This design was run with modified .lib files in place of the original ASAP7 PDK's. Gate delays, capacitances and power were changed (see the excerpt below), so these are not the results of the original ASAP7. The PDK's .lef, .gds and wire RC files are unchanged.

$ cat config.mk
export PLATFORM = asap7
export DESIGN_NAME = nibble_add_seq_flat
export DESIGN_NICKNAME = d
export VERILOG_FILES = /design/src/rtl/nibble_add_seq_if.sv /design/src/rtl/nibble_add_seq.sv /design/src/flat_wrapper.sv
export SDC_FILE = /design/constraint.sdc
export NUM_CORES = 1
export LEC_CHECK = 0
export BC_NLDM_LIB_FILES = /design/modified/asap7sc7p5t_AO_RVT_FF_nldm_211120.lib /design/modified/asap7sc7p5t_INVBUF_RVT_FF_nldm_220122.lib /design/modified/asap7sc7p5t_OA_RVT_FF_nldm_211120.lib /design/modified/asap7sc7p5t_SIMPLE_RVT_FF_nldm_211120.lib /design/modified/asap7sc7p5t_SEQ_RVT_FF_nldm_220123.lib
export BUFFER_PORTS_ARGS = -buffer_cell BUFx4_ASAP7_75t_R
export CAP_MARGIN = 20
export CORE_MARGIN = 1
export CORE_UTILIZATION = 55
export CORNER = BC
export DETAILED_ROUTE_END_ITERATION = 10
export PLACE_DENSITY_LB_ADDON = 0.2
export REMOVE_ABC_BUFFERS = 1
export SYNTH_ARGS = -nofsm -noshare
export SYNTH_HDL_FRONTEND = slang
export SYNTH_SLANG_ARGS = --single-unit
$ cat constraint.sdc
# times in ps, capacitances in fF
create_clock -name wb_clk_i -period 300 [get_ports wb_clk_i]
set_input_delay 60 -clock wb_clk_i [delete_from_list [all_inputs] [get_ports wb_clk_i]]
set_output_delay 60 -clock wb_clk_i [all_outputs]
set_load 1 [all_outputs]
$ cat src/rtl/nibble_add_seq_if.sv
// Request/result/slice bundle for nibble_add_seq. The op_sub_i signal exists only
// when NIBBLE_ADD_SUB_EN is defined.
interface nibble_add_seq_if #(
    parameter int WIDTH = 32
);
    logic             req_valid_i;
    logic             req_ready_o;
    logic [WIDTH-1:0] op_a_i;
    logic [WIDTH-1:0] op_b_i;
    logic             cin_i;
`ifdef NIBBLE_ADD_SUB_EN
    logic             op_sub_i;
`endif
    logic             res_valid_o;
    logic             res_ready_i;
    logic [WIDTH-1:0] res_sum_o;
    logic             res_co_o;
    logic             busy_o;
    logic [3:0]       slice_a_o;
    logic [3:0]       slice_b_o;
    logic             slice_ci_o;
    logic [3:0]       slice_sum_i;
    logic             slice_co_i;

    // The sequencer is the slave of the request/result handshake and drives the slice.
    modport slave (
        input  req_valid_i, op_a_i, op_b_i, cin_i,
`ifdef NIBBLE_ADD_SUB_EN
        input  op_sub_i,
`endif
        input  res_ready_i, slice_sum_i, slice_co_i,
        output req_ready_o, res_valid_o, res_sum_o, res_co_o, busy_o,
        output slice_a_o, slice_b_o, slice_ci_o
    );

    modport master (
        output req_valid_i, op_a_i, op_b_i, cin_i,
`ifdef NIBBLE_ADD_SUB_EN
        output op_sub_i,
`endif
        output res_ready_i, slice_sum_i, slice_co_i,
        input  req_ready_o, res_valid_o, res_sum_o, res_co_o, busy_o,
        input  slice_a_o, slice_b_o, slice_ci_o
    );
endinterface

$ cat src/rtl/nibble_add_seq.sv
// WIDTH-bit adder that reuses one external 4-bit slice, one nibble per clock, LSB first.
// Defining NIBBLE_ADD_SUB_EN adds op_sub_i for A-B (res_co_o=1 means no borrow).
module nibble_add_seq #(
    parameter int WIDTH = 32
) (
    input  logic            wb_clk_i,
    input  logic            wb_rst_ni,
    nibble_add_seq_if.slave bus
);
    localparam int NIBBLES = WIDTH / 4;
    localparam int CNT_W   = (NIBBLES > 1) ? $clog2(NIBBLES) : 1;

    typedef enum logic [1:0] {S_IDLE, S_RUN, S_DONE} state_t;

    state_t             r_state;
    state_t             w_state_nxt;
    logic [WIDTH-1:0]   r_a_sh;
    logic [WIDTH-1:0]   r_b_sh;
    logic [WIDTH-5:0]   r_sum_sh;
    logic               r_carry;
    logic [CNT_W-1:0]   r_cnt;
    logic [WIDTH-1:0]   r_res_sum;
    logic               r_res_co;

    logic               w_req_ready;
    logic               w_res_valid;
    logic               w_busy;
    logic               w_run;
    logic               w_accept;
    logic               w_last;
    logic               w_sub_cur;
    logic               w_sub_req;
    logic               w_carry_init;
    logic [WIDTH-1:0]   w_sum_full;

`ifdef NIBBLE_ADD_SUB_EN
    logic r_sub;

    always_ff @(posedge wb_clk_i or negedge wb_rst_ni) begin
        if (!wb_rst_ni) begin
            r_sub <= 1'b0;
        end else if (w_accept) begin
            r_sub <= bus.op_sub_i;
        end
    end

    assign w_sub_cur = r_sub;
    assign w_sub_req = bus.op_sub_i;
`else
    assign w_sub_cur = 1'b0;
    assign w_sub_req = 1'b0;
`endif

    // Subtraction is A + ~B + 1, so the caller's carry-in is replaced by 1.
    assign w_carry_init = w_sub_req ? 1'b1 : bus.cin_i;
    assign w_last       = (r_cnt == CNT_W'(NIBBLES - 1));
    assign w_accept     = w_req_ready & bus.req_valid_i;
    // Only the upper WIDTH-4 bits of the sum shifter are stored; the newest nibble completes it.
    assign w_sum_full   = {bus.slice_sum_i, r_sum_sh};

    always_ff @(posedge wb_clk_i or negedge wb_rst_ni) begin
        // NOTE: state registers use non-blocking assignments so every flop samples pre-edge values.
        if (!wb_rst_ni) begin
            r_state <= S_IDLE;
        end else begin
            r_state <= w_state_nxt;
        end
    end

    always_comb begin
        // NOTE: every signal gets a default before the case so no path can infer a latch.
        w_state_nxt = r_state;
        w_req_ready = 1'b0;
        w_res_valid = 1'b0;
        w_busy      = 1'b0;
        w_run       = 1'b0;
        case (r_state)
            S_IDLE: begin
                w_req_ready = wb_rst_ni;
                if (bus.req_valid_i && wb_rst_ni) begin
                    w_state_nxt = S_RUN;
                end
            end
            S_RUN: begin
                w_busy = 1'b1;
                w_run  = 1'b1;
                if (w_last) begin
                    w_state_nxt = S_DONE;
                end
            end
            S_DONE: begin
                w_busy      = 1'b1;
                w_res_valid = 1'b1;
                if (bus.res_ready_i) begin
                    w_state_nxt = S_IDLE;
                end
            end
            default: w_state_nxt = S_IDLE;
        endcase
    end

    always_ff @(posedge wb_clk_i or negedge wb_rst_ni) begin
        // NOTE: shift registers are reset too, so an aborted operation leaves no visible residue.
        if (!wb_rst_ni) begin
            r_a_sh    <= '0;
            r_b_sh    <= '0;
            r_sum_sh  <= '0;
            r_carry   <= 1'b0;
            r_cnt     <= '0;
            r_res_sum <= '0;
            r_res_co  <= 1'b0;
        end else if (w_accept) begin
            r_a_sh  <= bus.op_a_i;
            r_b_sh  <= bus.op_b_i;
            r_carry <= w_carry_init;
            r_cnt   <= '0;
        end else if (w_run) begin
            r_a_sh   <= {4'h0, r_a_sh[WIDTH-1:4]};
            r_b_sh   <= {4'h0, r_b_sh[WIDTH-1:4]};
            r_sum_sh <= w_sum_full[WIDTH-1:4];
            r_carry  <= bus.slice_co_i;
            r_cnt    <= r_cnt + CNT_W'(1);
            if (w_last) begin
                r_res_sum <= w_sum_full;
                r_res_co  <= bus.slice_co_i;
            end
        end
    end

    assign bus.req_ready_o = w_req_ready;
    assign bus.res_valid_o = w_res_valid;
    assign bus.busy_o      = w_busy;
    assign bus.res_sum_o   = r_res_sum;
    assign bus.res_co_o    = r_res_co;
    assign bus.slice_a_o   = w_run ? r_a_sh[3:0] : 4'h0;
    assign bus.slice_b_o   = w_run ? (r_b_sh[3:0] ^ {4{w_sub_cur}}) : 4'h0;
    assign bus.slice_ci_o  = w_run & r_carry;
endmodule

$ cat src/flat_wrapper.sv
// flat-port wrapper written by rule: the top's interface ports become plain ports
module nibble_add_seq_flat 
#(
    parameter int WIDTH = 32
)
  (wb_clk_i, wb_rst_ni, bus_req_valid_i, bus_op_a_i, bus_op_b_i, bus_cin_i, bus_res_ready_i, bus_slice_sum_i, bus_slice_co_i, bus_req_ready_o, bus_res_valid_o, bus_res_sum_o, bus_res_co_o, bus_busy_o, bus_slice_a_o, bus_slice_b_o, bus_slice_ci_o);
  nibble_add_seq_if #(.WIDTH(WIDTH)) bus_i ();
  input  logic wb_clk_i;
  input  logic wb_rst_ni;
  input wire logic [$bits(bus_i.req_valid_i)-1:0] bus_req_valid_i;
  input wire logic [$bits(bus_i.op_a_i)-1:0] bus_op_a_i;
  input wire logic [$bits(bus_i.op_b_i)-1:0] bus_op_b_i;
  input wire logic [$bits(bus_i.cin_i)-1:0] bus_cin_i;
  input wire logic [$bits(bus_i.res_ready_i)-1:0] bus_res_ready_i;
  input wire logic [$bits(bus_i.slice_sum_i)-1:0] bus_slice_sum_i;
  input wire logic [$bits(bus_i.slice_co_i)-1:0] bus_slice_co_i;
  output wire logic [$bits(bus_i.req_ready_o)-1:0] bus_req_ready_o;
  output wire logic [$bits(bus_i.res_valid_o)-1:0] bus_res_valid_o;
  output wire logic [$bits(bus_i.res_sum_o)-1:0] bus_res_sum_o;
  output wire logic [$bits(bus_i.res_co_o)-1:0] bus_res_co_o;
  output wire logic [$bits(bus_i.busy_o)-1:0] bus_busy_o;
  output wire logic [$bits(bus_i.slice_a_o)-1:0] bus_slice_a_o;
  output wire logic [$bits(bus_i.slice_b_o)-1:0] bus_slice_b_o;
  output wire logic [$bits(bus_i.slice_ci_o)-1:0] bus_slice_ci_o;
  assign bus_i.req_valid_i = bus_req_valid_i;
  assign bus_i.op_a_i = bus_op_a_i;
  assign bus_i.op_b_i = bus_op_b_i;
  assign bus_i.cin_i = bus_cin_i;
  assign bus_i.res_ready_i = bus_res_ready_i;
  assign bus_i.slice_sum_i = bus_slice_sum_i;
  assign bus_i.slice_co_i = bus_slice_co_i;
  assign bus_req_ready_o = bus_i.req_ready_o;
  assign bus_res_valid_o = bus_i.res_valid_o;
  assign bus_res_sum_o = bus_i.res_sum_o;
  assign bus_res_co_o = bus_i.res_co_o;
  assign bus_busy_o = bus_i.busy_o;
  assign bus_slice_a_o = bus_i.slice_a_o;
  assign bus_slice_b_o = bus_i.slice_b_o;
  assign bus_slice_ci_o = bus_i.slice_ci_o;
  nibble_add_seq #(.WIDTH(WIDTH)) u_core (.wb_clk_i(wb_clk_i), .wb_rst_ni(wb_rst_ni), .bus(bus_i));
endmodule
$ cat asap7_excerpts/config.mk
# From asap7/config.mk (excerpt)
# The design's config.mk overrides what is set with ?=.
export DONT_USE_CELLS          = *x1p*_ASAP7* *xp*_ASAP7*
export DONT_USE_CELLS          += SDF* ICG*
export MIN_ROUTING_LAYER       ?= M2
export MIN_CLK_ROUTING_LAYER   ?= M4
export MAX_ROUTING_LAYER       ?= M7
$ cat asap7_excerpts/tech.lef
# From asap7/lef/asap7_tech_1x_201209.lef (excerpt)
LAYER M2
  TYPE ROUTING ;
  DIRECTION HORIZONTAL ;
  WIDTH 0.018 ;
  PITCH 0.045 0.036 ;
END M2
LAYER M3
  TYPE ROUTING ;
  DIRECTION VERTICAL ;
  PITCH 0.036 ;
  WIDTH 0.018 ;
END M3
LAYER M4
  TYPE ROUTING ;
  DIRECTION HORIZONTAL ;
  PITCH 0.048 ;
  WIDTH 0.024 ;
END M4
LAYER M5
  TYPE ROUTING ;
  DIRECTION VERTICAL ;
  PITCH 0.048 ;
  WIDTH 0.024 ;
END M5
LAYER M6
  TYPE ROUTING ;
  DIRECTION HORIZONTAL ;
  PITCH 0.064 ;
  WIDTH 0.032 ;
END M6
LAYER M7
  TYPE ROUTING ;
  DIRECTION VERTICAL ;
  PITCH 0.064 ;
  WIDTH 0.032 ;
  TYPE ROUTING ;
  DIRECTION VERTICAL ;
END M7
# From asap7/lef/asap7sc7p5t_28_R_1x_220121a.lef (excerpt)
SITE asap7sc7p5t
  CLASS CORE ;
  SIZE 0.054 BY 0.270 ;
END asap7sc7p5t
$ cat asap7_excerpts/setRC.tcl
# From asap7/setRC.tcl (excerpt)
# Resistance in kohm and capacitance in fF, per um of wire. Final timing uses extracted values instead.
set_layer_rc -layer M2 -resistance 4.62311E-02 -capacitance 1.84542E-01
set_layer_rc -layer M3 -resistance 3.63251E-02 -capacitance 1.53955E-01
set_layer_rc -layer M4 -resistance 2.03083E-02 -capacitance 1.89434E-01
set_layer_rc -layer M5 -resistance 1.93005E-02 -capacitance 1.71593E-01
set_layer_rc -layer M6 -resistance 1.18619E-02 -capacitance 1.76146E-01
set_layer_rc -layer M7 -resistance 1.25311E-02 -capacitance 1.47030E-01
set_wire_rc -signal -resistance 3.23151E-02 -capacitance 1.73323E-01
set_wire_rc -clock -resistance 5.13971E-02 -capacitance 1.44549E-01
$ cat asap7_excerpts/modified/cells.lib
/* modified .lib: these are not the original PDK's values */
/* Excerpt of the modified library that the flow read. It holds, for a selection of cell families,
   the type with the most instances after synthesis of the first run. It also covers part of the
   worst setup path after synthesis of the first run. Delay tables are given for some arcs of that
   path, cut to the rows and columns near its slews and loads. The other tables are samples, cut to
   their first index points. All files have the units and conditions of the first. Everything else
   is left out. */
/* /design/modified/asap7sc7p5t_AO_RVT_FF_nldm_211120.lib (modified) */
library (asap7sc7p5t_AO_RVT_FF_nldm_211120) {
  delay_model : table_lookup;
  capacitive_load_unit (1,ff);
  leakage_power_unit : "1pW";
  time_unit : "1ps";
  voltage_unit : "1V";
  nom_voltage : 0.77;
  lu_table_template (delay_template_7x7_x1) {
    variable_1 : input_net_transition;
    variable_2 : total_output_net_capacitance;
  }
  power_lut_template (power_template_7x7_x1) {
    variable_1 : input_transition_time;
    variable_2 : total_output_net_capacitance;
  }
  cell (AO21x1_ASAP7_75t_R) {
    area : 0.08748;
    leakage_power () {
      value : 165.671;
    }
    pin (Y) {
      direction : output;
      function : "(A1 * A2) + (B)";
      timing () {
        related_pin : "A1";
        timing_sense : positive_unate;
        timing_type : combinational;
        cell_rise (delay_template_7x7_x1) {
          index_1 ("5, 10");
          index_2 ("0.72, 1.44");
          values ( \
            "20.181, 23.904", \
            "21.618, 25.347" \
          );
        }
      }
      internal_power () {
        related_pin : "B";
        when : "(!A1 * !A2)";
        rise_power (power_template_7x7_x1) {
          index_1 ("5, 10");
          index_2 ("0.72, 1.44, 2.88");
          values ( \
            "0.112107, 0.117381, 0.121954", \
            "0.106724, 0.111064, 0.115798" \
          );
        }
      }
    }
    pin (A1) {
      direction : input;
      capacitance : 0.626208;
    }
    pin (A2) {
      direction : input;
      capacitance : 0.640515;
    }
    pin (B) {
      direction : input;
      capacitance : 0.640808;
    }
  }
}
/* /design/modified/asap7sc7p5t_INVBUF_RVT_FF_nldm_220122.lib (modified) */
library (asap7sc7p5t_INVBUF_RVT_FF_nldm_211120) {
  lu_table_template (delay_template_7x7_x1) {
    variable_1 : input_net_transition;
    variable_2 : total_output_net_capacitance;
  }
  power_lut_template (power_template_7x7_x1) {
    variable_1 : input_transition_time;
    variable_2 : total_output_net_capacitance;
  }
  cell (BUFx2_ASAP7_75t_R) {
    area : 0.0729;
    leakage_power () {
      value : 130.468;
    }
    pin (Y) {
      direction : output;
      function : "A";
      timing () {
        related_pin : "A";
        timing_sense : positive_unate;
        timing_type : combinational;
        cell_fall (delay_template_7x7_x1) {
          index_1 ("10, 20, 40");
          index_2 ("2.88, 5.76, 11.52, 23.04");
          values ( \
            "27.0748, 33.0191, 43.9148, 65.0683", \
            "31.9957, 37.9442, 48.7736, 69.9156", \
            "39.6634, 45.8148, 56.7864, 77.9554" \
          );
        }
      }
    }
    pin (A) {
      direction : input;
      capacitance : 0.732843;
    }
  }
  cell (BUFx3_ASAP7_75t_R) {
    area : 0.08748;
    pin (Y) {
      direction : output;
      function : "A";
      timing () {
        related_pin : "A";
        timing_sense : positive_unate;
        timing_type : combinational;
        cell_rise (delay_template_7x7_x1) {
          index_1 ("20, 40, 80");
          index_2 ("5.76, 11.52, 23.04");
          values ( \
            "32.0192, 40.2838, 56.4351", \
            "37.775, 46.1845, 62.2642", \
            "45.3242, 53.7657, 69.9419" \
          );
        }
      }
    }
    pin (A) {
      direction : input;
      capacitance : 0.880762;
    }
  }
  cell (INVx1_ASAP7_75t_R) {
    area : 0.04374;
    leakage_power () {
      value : 35.2255;
    }
    pin (Y) {
      direction : output;
      function : "!A";
      internal_power () {
        related_pin : "A";
        rise_power (power_template_7x7_x1) {
          index_1 ("5, 10, 20");
          index_2 ("0.72, 1.44, 2.88");
          values ( \
            "0.140503, 0.144705, 0.148153", \
            "0.13528, 0.137809, 0.140369", \
            "0.137104, 0.138092, 0.138917" \
          );
        }
      }
    }
    pin (A) {
      direction : input;
      capacitance : 1.02557;
    }
  }
  cell (INVx2_ASAP7_75t_R) {
    area : 0.05832;
    pin (Y) {
      direction : output;
      function : "!A";
      timing () {
        related_pin : "A";
        timing_sense : negative_unate;
        timing_type : combinational;
        cell_rise (delay_template_7x7_x1) {
          index_1 ("40, 80");
          index_2 ("2.88, 5.76, 11.52");
          values ( \
            "18.2403, 25.8153, 37.0189", \
            "24.6003, 34.6884, 49.8462" \
          );
        }
      }
    }
    pin (A) {
      direction : input;
      capacitance : 1.98067;
    }
  }
}
/* /design/modified/asap7sc7p5t_OA_RVT_FF_nldm_211120.lib (modified) */
library (asap7sc7p5t_OA_RVT_FF_nldm_211120) {
  lu_table_template (delay_template_7x7_x1) {
    variable_1 : input_net_transition;
    variable_2 : total_output_net_capacitance;
  }
  cell (OAI21x1_ASAP7_75t_R) {
    area : 0.11664;
    leakage_power () {
      value : 97.9848;
    }
    pin (Y) {
      direction : output;
      function : "(!A1 * !A2) + (!B)";
      timing () {
        related_pin : "A1";
        timing_sense : negative_unate;
        timing_type : combinational;
        cell_rise (delay_template_7x7_x1) {
          index_1 ("5, 10");
          index_2 ("0.72, 1.44, 2.88");
          values ( \
            "13.4184, 16.7905, 23.3147", \
            "16.068, 19.3871, 25.9313" \
          );
        }
      }
    }
    pin (A1) {
      direction : input;
      capacitance : 1.54901;
    }
    pin (A2) {
      direction : input;
      capacitance : 1.34865;
    }
    pin (B) {
      direction : input;
      capacitance : 1.72361;
    }
  }
}
/* /design/modified/asap7sc7p5t_SIMPLE_RVT_FF_nldm_211120.lib (modified) */
library (asap7sc7p5t_SIMPLE_RVT_FF_nldm_250407) {
  lu_table_template (delay_template_7x7) {
    variable_1 : input_net_transition;
    variable_2 : total_output_net_capacitance;
  }
  cell (AND2x2_ASAP7_75t_R) {
    area : 0.08748;
    cell_leakage_power : 106.926;
    leakage_power () {
      value : 106.926;
    }
    pin (Y) {
      direction : output;
      function : "(A * B)";
      timing () {
        related_pin : "A";
        timing_sense : positive_unate;
        timing_type : combinational;
        cell_rise (delay_template_7x7) {
          index_1 ("5, 10, 20");
          index_2 ("1.44, 2.88");
          values ( \
            "13.6336, 15.9681", \
            "14.5436, 16.8759", \
            "16.1677, 18.5123" \
          );
        }
      }
    }
    pin (A) {
      direction : input;
      capacitance : 0.814359;
    }
    pin (B) {
      direction : input;
      capacitance : 0.830896;
    }
  }
  cell (NAND2x1_ASAP7_75t_R) {
    area : 0.08748;
    cell_leakage_power : 121.218;
    leakage_power () {
      value : 121.218;
    }
    pin (Y) {
      direction : output;
      function : "(!A) + (!B)";
      timing () {
        related_pin : "A";
        timing_sense : negative_unate;
        timing_type : combinational;
        cell_rise (delay_template_7x7) {
          index_1 ("20, 40, 80");
          index_2 ("0.72, 1.44, 2.88");
          values ( \
            "13.8926, 16.6007, 21.2033", \
            "18.6365, 22.117, 28.1141", \
            "25.5686, 30.1339, 38.0325" \
          );
        }
      }
      timing () {
        related_pin : "B";
        timing_sense : negative_unate;
        timing_type : combinational;
        cell_fall (delay_template_7x7) {
          index_1 ("20, 40, 80");
          index_2 ("1.44, 2.88, 5.76");
          values ( \
            "11.2533, 15.6209, 22.5721", \
            "13.874, 19.6513, 28.6665", \
            "16.6214, 24.3701, 36.4294" \
          );
        }
      }
    }
    pin (A) {
      direction : input;
      capacitance : 1.23004;
    }
    pin (B) {
      direction : input;
      capacitance : 1.23183;
    }
  }
  cell (NOR3x1_ASAP7_75t_R) {
    area : 0.16038;
    cell_leakage_power : 81.9425;
    leakage_power () {
      value : 81.9425;
    }
    pin (Y) {
      direction : output;
      function : "(!A * !B * !C)";
      timing () {
        related_pin : "A";
        timing_sense : negative_unate;
        timing_type : combinational;
        cell_rise (delay_template_7x7) {
          index_1 ("5, 10");
          index_2 ("0.72, 1.44, 2.88");
          values ( \
            "7.00754, 9.16357, 13.3084", \
            "8.43075, 10.6157, 14.7722" \
          );
        }
      }
    }
    pin (A) {
      direction : input;
      capacitance : 1.5357;
    }
    pin (B) {
      direction : input;
      capacitance : 1.49424;
    }
    pin (C) {
      direction : input;
      capacitance : 1.4522;
    }
  }
  cell (OR3x1_ASAP7_75t_R) {
    area : 0.08748;
    cell_leakage_power : 145.613;
    leakage_power () {
      value : 145.613;
    }
    pin (Y) {
      direction : output;
      function : "(A) + (B) + (C)";
      timing () {
        related_pin : "A";
        timing_sense : positive_unate;
        timing_type : combinational;
        cell_rise (delay_template_7x7) {
          index_1 ("5, 10");
          index_2 ("0.72, 1.44, 2.88");
          values ( \
            "13.78, 16.6512, 22.0328", \
            "15.7212, 18.5961, 23.988" \
          );
        }
      }
    }
    pin (A) {
      direction : input;
      capacitance : 0.85634;
    }
    pin (B) {
      direction : input;
      capacitance : 0.803275;
    }
    pin (C) {
      direction : input;
      capacitance : 0.846611;
    }
  }
  cell (TIEHIx1_ASAP7_75t_R) {
    area : 0.04374;
    cell_leakage_power : 1.15025;
    leakage_power () {
      value : 1.15025;
    }
    pin (H) {
      direction : output;
      function : "1";
    }
  }
}
/* /design/modified/asap7sc7p5t_SEQ_RVT_FF_nldm_220123.lib (modified) */
library (asap7sc7p5t_SEQ_RVT_FF_nldm_220123) {
  lu_table_template (delay_template_7x7) {
    variable_1 : input_net_transition;
    variable_2 : total_output_net_capacitance;
  }
  power_lut_template (passive_power_template_7x1) {
    variable_1 : input_transition_time;
  }
  cell (DFFASRHQNx1_ASAP7_75t_R) {
    area : 0.37908;
    leakage_power () {
      value : 354.648;
    }
    pin (QN) {
      direction : output;
      function : "IQN";
      timing () {
        related_pin : "CLK";
        timing_sense : non_unate;
        timing_type : rising_edge;
        cell_fall (delay_template_7x7) {
          index_1 ("5, 10");
          index_2 ("1.44, 2.88, 5.76");
          values ( \
            "47.3156, 54.7052, 65.9762", \
            "49.1141, 56.5046, 67.7721" \
          );
        }
      }
    }
    pin (CLK) {
      direction : input;
      capacitance : 0.588688;
      internal_power () {
        when : "(!D * !RESETN * !SETN * !QN)";
        rise_power (passive_power_template_7x1) {
          index_1 ("5, 10");
          values ( \
            "0.22746, 0.224169" \
          );
        }
      }
    }
    pin (D) {
      direction : input;
      capacitance : 0.729412;
    }
    pin (RESETN) {
      direction : input;
      capacitance : 0.939404;
    }
    pin (SETN) {
      direction : input;
      capacitance : 1.36242;
    }
    ff (IQN,IQNN) {
      clear : "!SETN";
      clocked_on : "CLK";
      next_state : "!D";
      preset : "!RESETN";
    }
  }
}
Results with the modified .lib:
# --- Use of the excerpt's cells after synthesis of the first run ---
synth_cell_usage:
  columns: ["cell_type", "count", "area_um2"]
  rows:
  - ["DFFASRHQNx1", 131, 49.659]
  - ["INVx1", 106, 4.636]
  - ["AO21x1", 75, 6.561]
  - ["BUFx2", 45, 3.280]
  - ["AND2x2", 44, 3.849]
  - ["OR3x1", 44, 3.849]
  - ["BUFx3", 11, 0.962]
  - ["NAND2x1", 3, 0.262]
  - ["OAI21x1", 2, 0.233]
  - ["NOR3x1", 1, 0.160]
  - ["INVx2", 1, 0.058]
  - ["TIEHIx1", 1, 0.044]
  - ["other types (17)", 207, 28.562]
  - ["all cells", 671, 102.118]

# --- Cell delays on the worst setup path before layout of the first run ---
# No wires, ideal clock.
synth_path_start:
  path_type: "reg2out"
  launch_clock_arrival_ps: 0.0
synth_arcs:
  columns: ["cell_type", "arc", "edge_in_out", "input_slew_ps", "fanout", "load_cap_fF", "arc_delay_ps", "out_arrival_ps"]
  rows:
  - ["DFFASRHQNx1", "CLK->QN", "rise->fall", 0.0, 4, 4.47, 59.1, 59.1]
  - ["INVx2", "A->Y", "fall->rise", 40.2, 6, 4.91, 23.6, 82.7]
  - ["BUFx3", "A->Y", "rise->rise", 29.1, 10, 7.79, 37.6, 120.3]
  - ["NAND2x1", "B->Y", "rise->fall", 29.9, 3, 2.20, 15.2, 135.5]
  - ["BUFx2", "A->Y", "fall->fall", 20.1, 10, 11.10, 48.0, 183.5]
  - ["NAND2x1", "A->Y", "fall->rise", 47.5, 1, 1.00, 21.4, 204.9]
synth_capture:
  t_arrival_ps: 204.9
  required_ps: 240.0
  slack_ps: 35.1

Results with the modified .lib:
==> metrics.yaml, run 1 <==
outcome:
  status: "finished with violations"
  failed_checks: "negative setup slack"
place:
  portBuffers: 118
  dpl_cell_area_um2: 121.5
  pre_cts_ws_ps: 11.88
  dp_hpwl_mm: 1.367
  gp_congestion: 0.5647
  dp_cells: 989
critical_path:
  path_max_fanout: 7
  slowest_stage: "DFFASRHQNx1"
  crit_required_ps: 240
  start_kind: "flop"
  end_kind: "output pin"
  crit_path_max_incr_delay_ps: 89
  setup.worst_path.class: "flop to output pin"
  path_cells: "BUFx3 -> NAND2x2 -> NAND2x1 -> BUFx4f"
  worstPathArrival_ps: 300
routing:
  finalWirelength_mm: 2.225
  first_iter_violations: 243
  drt-pass1-iter-count: 4
  wl_per_cell_um: 1.947
  drc_errors: 0
  vias: 7787
  viasPerCell: 6.813
  ant_nets: 0
timing:
  rsz0062_at_grt: "true"
  setup_slack_ps: -60.08
  timing.slew.headroom_pct: 27.37
  drv_slew: 0
  fin_skew_ps: 6.285
  fin_crit_sh_pct: 120.0
  tns_ps: -1560
  max_slew.worst_pin.slew_ps: 232.4
  finalHoldViolations: 0
  setup_viol: 66
  whs_ps: 3.195
  max_freq_ghz: 2.777
  post-route-min-period_ps: 360.1
floorplanning:
  rows: 50
  die_area_um2: 244.2
  die-width_um: 15.63
  dieHeight_um: 15.63
  initial_core_util_pct: 55.81
  fp.coreArea_um2: 183.0
  ios: 119
clock_tree:
  root_buffer: "BUFx4"
  cts_buffers: 17
  cts.clk_slew.worst_paths_ps: 21
  cts_sinks: 131
  clk-insertion-delay-late_ps: 112
  h-tree-depth: 4
  cts_buffer_depth: 2
  cts_tree: "built"
finish:
  area_growth_pct: 35.35
  postLayoutCoreUtil_pct: 75.54
  antenna_cells: 0
  most-common-layout-cells: "131 x DFFASRHQNx1, 131 x TIEHIx1, 110 x BUFx4, 106 x INVx1, 77 x BUFx2"
  layout.nets: 1104
  drive_gt1_share_pct: 38.73
  final_area_um2: 138.2
  instances_no_fill: 1143
synth:
  synth_cell_types: 29
  synth_area_um2: 102.1
  syn-mean-instance-area_um2: 0.1522
  yosysSeqAreaShare_pct: 48.63
  synth_top_area_share_pct: 48.63
  synth_cells: 671
  synth-seq-cells: 131
  netlist_top_cells_area: "DFFASRHQNx1 49%, AO31x2 10%, AO21x1 6.4%"
  synth.yosys.warnings: 1
  yosysTopAreaCell: "DFFASRHQNx1"
global_routing:
  grt_max_degree: 109
  grt_pass1_wl_mm: 3.453
  grt_util_all_layers_pct: 10.84
  overflow: 0
  grt_pass1_vias: 7063
pwr:
  p_per_area_nw_per_um2: 26590
  fin_total_pwr_mw: 3.675
  ir_worst_vdd_uv: 7046
  leakage_nw: 120.4
hold_path:
  hold_class: "input port to flop"
job:
  max_cap_violations: 0
-- layer usage --
metal | up-vias | track usage (%) | routed length, µm
M7 | - | 0 | 0
M6 | 0 | 0 | 0
M5 | 0 | 2.611 | 55
M4 | 80 | 3.735 | 275
M3 | 611 | 21.43 | 1107
M2 | 4212 | 25.57 | 786
M1 | 2884 | - | -
-- final cells by class --
cell class	count	area [µm²]
Clock buffer	26	4.913
Clock inverter	6	0.3791
Fill cell	816	44.76
Inverter	108	4.811
Multi-Input combinational cell	371	42.95
Sequential cell	131	49.66
Tap cell	100	2.916
Tie cell	131	5.730
Timing Repair Buffer	269	26.80
Timing Repair inverter	1	0.05832
-- sequential cells by signal, indices dropped and copies added, names as in the netlist --
| register | cells |
|---|---|
| u_core.r_b_sh | 32 |
| u_core.bus.res_co_o | 1 |
| u_core.r_a_sh | 32 |
| u_core.r_cnt | 3 |
| u_core.r_sum_sh | 28 |
| u_core.bus.res_sum_o | 32 |
| u_core.r_state | 2 |
| u_core.r_carry | 1 |
-- power breakdown --
part           total [mW]  internal, mW  switching (mW)
logic                1.99         0.937            1.05
registers            1.03         0.779           0.253
clock network       0.657         0.345           0.312
total                3.67          2.06            1.61
-- kinds of logic after synthesis --
| group | synth area share [%] |
|---|---|
| buffers and inverters | 9.866 |
| other | 0.04283 |
| and+or+nand+nor | 15.15 |
| DFF | 48.63 |
| AOI/OAI and AO/OA | 26.31 |
-- worst max-delay path: cells and delay by family (launching register included) --
kind                   cells  cell delay [ps]
buffers and inverters      2               72
DFF                        1               89
and+or+nand+nor            2               26
-- repair_timing --
item | in CTS | in global routing
setup buffers | 19 | 16
hold buffers | 60 | 14
pin swaps | 31 | 14
setup endpoints to repair | 12 | 107
resized for setup | 26 | 29
endpoints found under the hold margin | 85 | 14
cloned | 5 | 11
-- synth_stat cells --
cell,count
AO21x1,75
AOI21x1,53
OA31x2,1
BUFx4f,3
BUFx2,45
NOR2x1,1
AND3x1,38
AND4x1,35
INVx1,106
BUFx3,11
BUFx6f,3
OA211x2,1
TIEHIx1,1
OAI21x1,2
NOR3x1,1
OA22x2,1
AOI211x1,8
OR3x1,44
AND3x2,1
INVx2,1
AO31x2,45
AO32x1,13
NAND2x1,3
BUFx12f,1
DFFASRHQNx1,131
INVx4,1
NAND2x2,1
AND2x2,44
OR5x1,1
-- path summary, 6_finish.rpt --
kind / endpoint / slack (ps) / cells after the start / start
setup / recovery: bus_busy_o / -60 / 4 / u_core.r_state[1]
hold / removal: u_core.r_a_sh[0] / 3 / 3 / bus_op_a_i[0]
setup reg to reg: u_core.r_b_sh[23] / -26 / 6 / u_core.r_state[1]
hold reg to reg: u_core.r_sum_sh[1] / 54 / 1 / u_core.r_sum_sh[1]
max in group asynchronous: u_core.r_a_sh[5] / 196 / 3 / wb_rst_ni
min in group asynchronous: u_core.r_state[0] / 16 / 3 / wb_rst_ni
(Power assumes the default switching activity.)
==> run 2: changes to the inputs <==
CTS_BUF_LIST = BUFx4_ASAP7_75t_R   (was default)
Results with the modified .lib:
==> run 2 against run 1 <==
Effect of this change: the flow still finishes with violations (negative setup slack); worst setup slack improved by 12 ps; count of clock-buffer cells in the layout decreased by 7; sequential cell count unchanged; sequential share of layout area is 0.16 points higher; cell count shrank 1.2%; wire length is 0.40% lower; clock skew fell by 0.065 ps; sequential power about the same; critical path type unchanged; critical path depth did not move; maximum frequency is 3.3% higher; clock power decreased by 39%.
==> metrics.yaml, run 2 (synthesis results as in run 1) <==
outcome:
  status: "finished with violations"
  failed_checks: "negative setup slack"
floorplanning:
  die-width_um: 15.63
  ios: 119
  dieHeight_um: 15.63
  fp.coreArea_um2: 183.0
  rows: 50
  initial_core_util_pct: 55.81
  die_area_um2: 244.2
place:
  pre_cts_ws_ps: 11.88
  dp_hpwl_mm: 1.367
  portBuffers: 118
  gp_congestion: 0.5647
job:
  max_cap_violations: 0
routing:
  drc_errors: 0
  viasPerCell: 6.748
  drt-pass1-iter-count: 4
  vias: 7619
  ant_nets: 0
  wl_per_cell_um: 1.963
  first_iter_violations: 215
  finalWirelength_mm: 2.216
finish:
  postLayoutCoreUtil_pct: 75.21
  drive_gt1_share_pct: 37.51
  fillCellCount: 805
  antenna_cells: 0
  most-common-layout-cells: "131 x DFFASRHQNx1, 131 x TIEHIx1, 129 x BUFx4, 110 x INVx1, 75 x AO21x1"
  layout.nets: 1090
  area_growth_pct: 34.77
timing:
  fin_crit_sh_pct: 116.1
  finalHoldViolations: 0
  tns_ps: -2674
  setup_viol: 75
  rsz0062_at_grt: "true"
  timing.slew.headroom_pct: 27.91
  drv_slew: 0
  max_slew.worst_pin.slew_ps: 230.7
  post-route-min-period_ps: 348.4
  max_freq_ghz: 2.870
  fin_skew_ps: 6.221
  setup_slack_ps: -48.42
critical_path:
  crit_path_max_incr_delay_ps: 91
  worstPathArrival_ps: 288
  path_cells: "BUFx3 -> NAND2x2 -> NAND2x1 -> BUFx4f"
  start_kind: "flop"
  crit_required_ps: 240
  slowest_stage: "DFFASRHQNx1"
  setup.worst_path.class: "flop to output pin"
  path_max_fanout: 7
  end_kind: "output pin"
clock_tree:
  h-tree-depth: 4
  cts_tree: "built"
  cts_buffers: 17
  cts.clk_slew.worst_paths_ps: 30
  cts_sinks: 131
  root_buffer: "BUFx4"
  clk-insertion-delay-late_ps: 96
  cts_buffer_depth: 2
global_routing:
  grt_util_all_layers_pct: 10.57
  grt_max_degree: 109
  grt_pass1_wl_mm: 3.388
  overflow: 0
  grt_pass1_vias: 6925
hold_path:
  hold_class: "input port to flop"
pwr:
  ir_worst_vdd_uv: 7227
  p_per_area_nw_per_um2: 25170
  fin_total_pwr_mw: 3.464
  leakage_nw: 120.4
[run 2: worst max-delay path: cells and delay by family, from the launching register on]
| kind | cells | cell delay, ps |
|---|---|---|
| buffers and inverters | 2 | 73 |
| and+or+nand+nor | 2 | 26 |
| DFF | 1 | 91 |
[run 2: final timing paths]
check | startpoint | end | slack (ps) | cells after the start
max | u_core.r_state[1] | bus_busy_o | -48 | 4
min | bus_op_a_i[30] | u_core.r_a_sh[30] | 15 | 3
max reg2reg | u_core.r_state[0] | u_core.r_b_sh[23] | -46 | 8
min reg2reg | u_core.r_sum_sh[1] | u_core.r_sum_sh[1] | 53 | 1
max in group asynchronous | wb_rst_ni | u_core.r_b_sh[19] | 188 | 3
min in group asynchronous | wb_rst_ni | u_core.r_state[0] | 28 | 3
[run 2: what timing repair did]
item / 4_1_cts / 5_1_grt
endpoints found under the setup margin: 12 / 105
setup buffers: 20 / 15
gates resized for setup: 30 / 63
gates cloned: 5 / 8
hold buffers: 45 / 15
pin swaps: 27 / 37
endpoints found under the hold margin: 45 / 18
[run 2: area by class of cell]
| class | instances | area (µm²) | share of cell area, % |
|---|---|---|---|
| Timing Repair inverter | 1 | 0.05832 | 0.04238 |
| Multi-Input combinational cell | 369 | 44.60 | 32.41 |
| Inverter | 108 | 4.811 | 3.496 |
| Clock inverter | 13 | 0.7290 | 0.5297 |
| Timing Repair Buffer | 257 | 27.18 | 19.75 |
| Sequential cell | 131 | 49.66 | 36.08 |
| Tie cell | 131 | 5.730 | 4.164 |
| Tap cell | 100 | 2.916 | 2.119 |
| Clock buffer | 19 | 1.939 | 1.409 |
[run 2: metal layers]
metal | up-vias | global-route usage (%) | share of wire [%] | wire length (µm)
M7 | - | 0 | 0 | 0
M6 | 0 | 0 | 0 | 0
M5 | 0 | 2.645 | 2.9 | 64
M2 | 4152 | 25.34 | 36 | 788
M1 | 2850 | - | - | -
M4 | 78 | 3.623 | 12 | 258
M3 | 539 | 20.51 | 50 | 1104
[run 2: power by group]
part	leakage, nW	switching, mW	internal (mW)	total [mW]
combinational	88.9	1.06	0.969	2.03
clock	2.59	0.280	0.124	0.403
sequential	28.9	0.254	0.779	1.03
total	120	1.59	1.87	3.46
[run 2: stage by stage]
step / hold slack, ps / instances / instance area [µm²]
3_3_place_gp: 52.70 / 989 / 121.5
6_report: 15.04 / 1129 / 137.6
4_1_cts: 0.09623 / 1091 / 130.7
3_5_place_dp: 53.44 / 989 / 121.5
2_1_floorplan: 40.22 / 738 / 102.5
5_1_grt: 9.448 / 1129 / 137.6
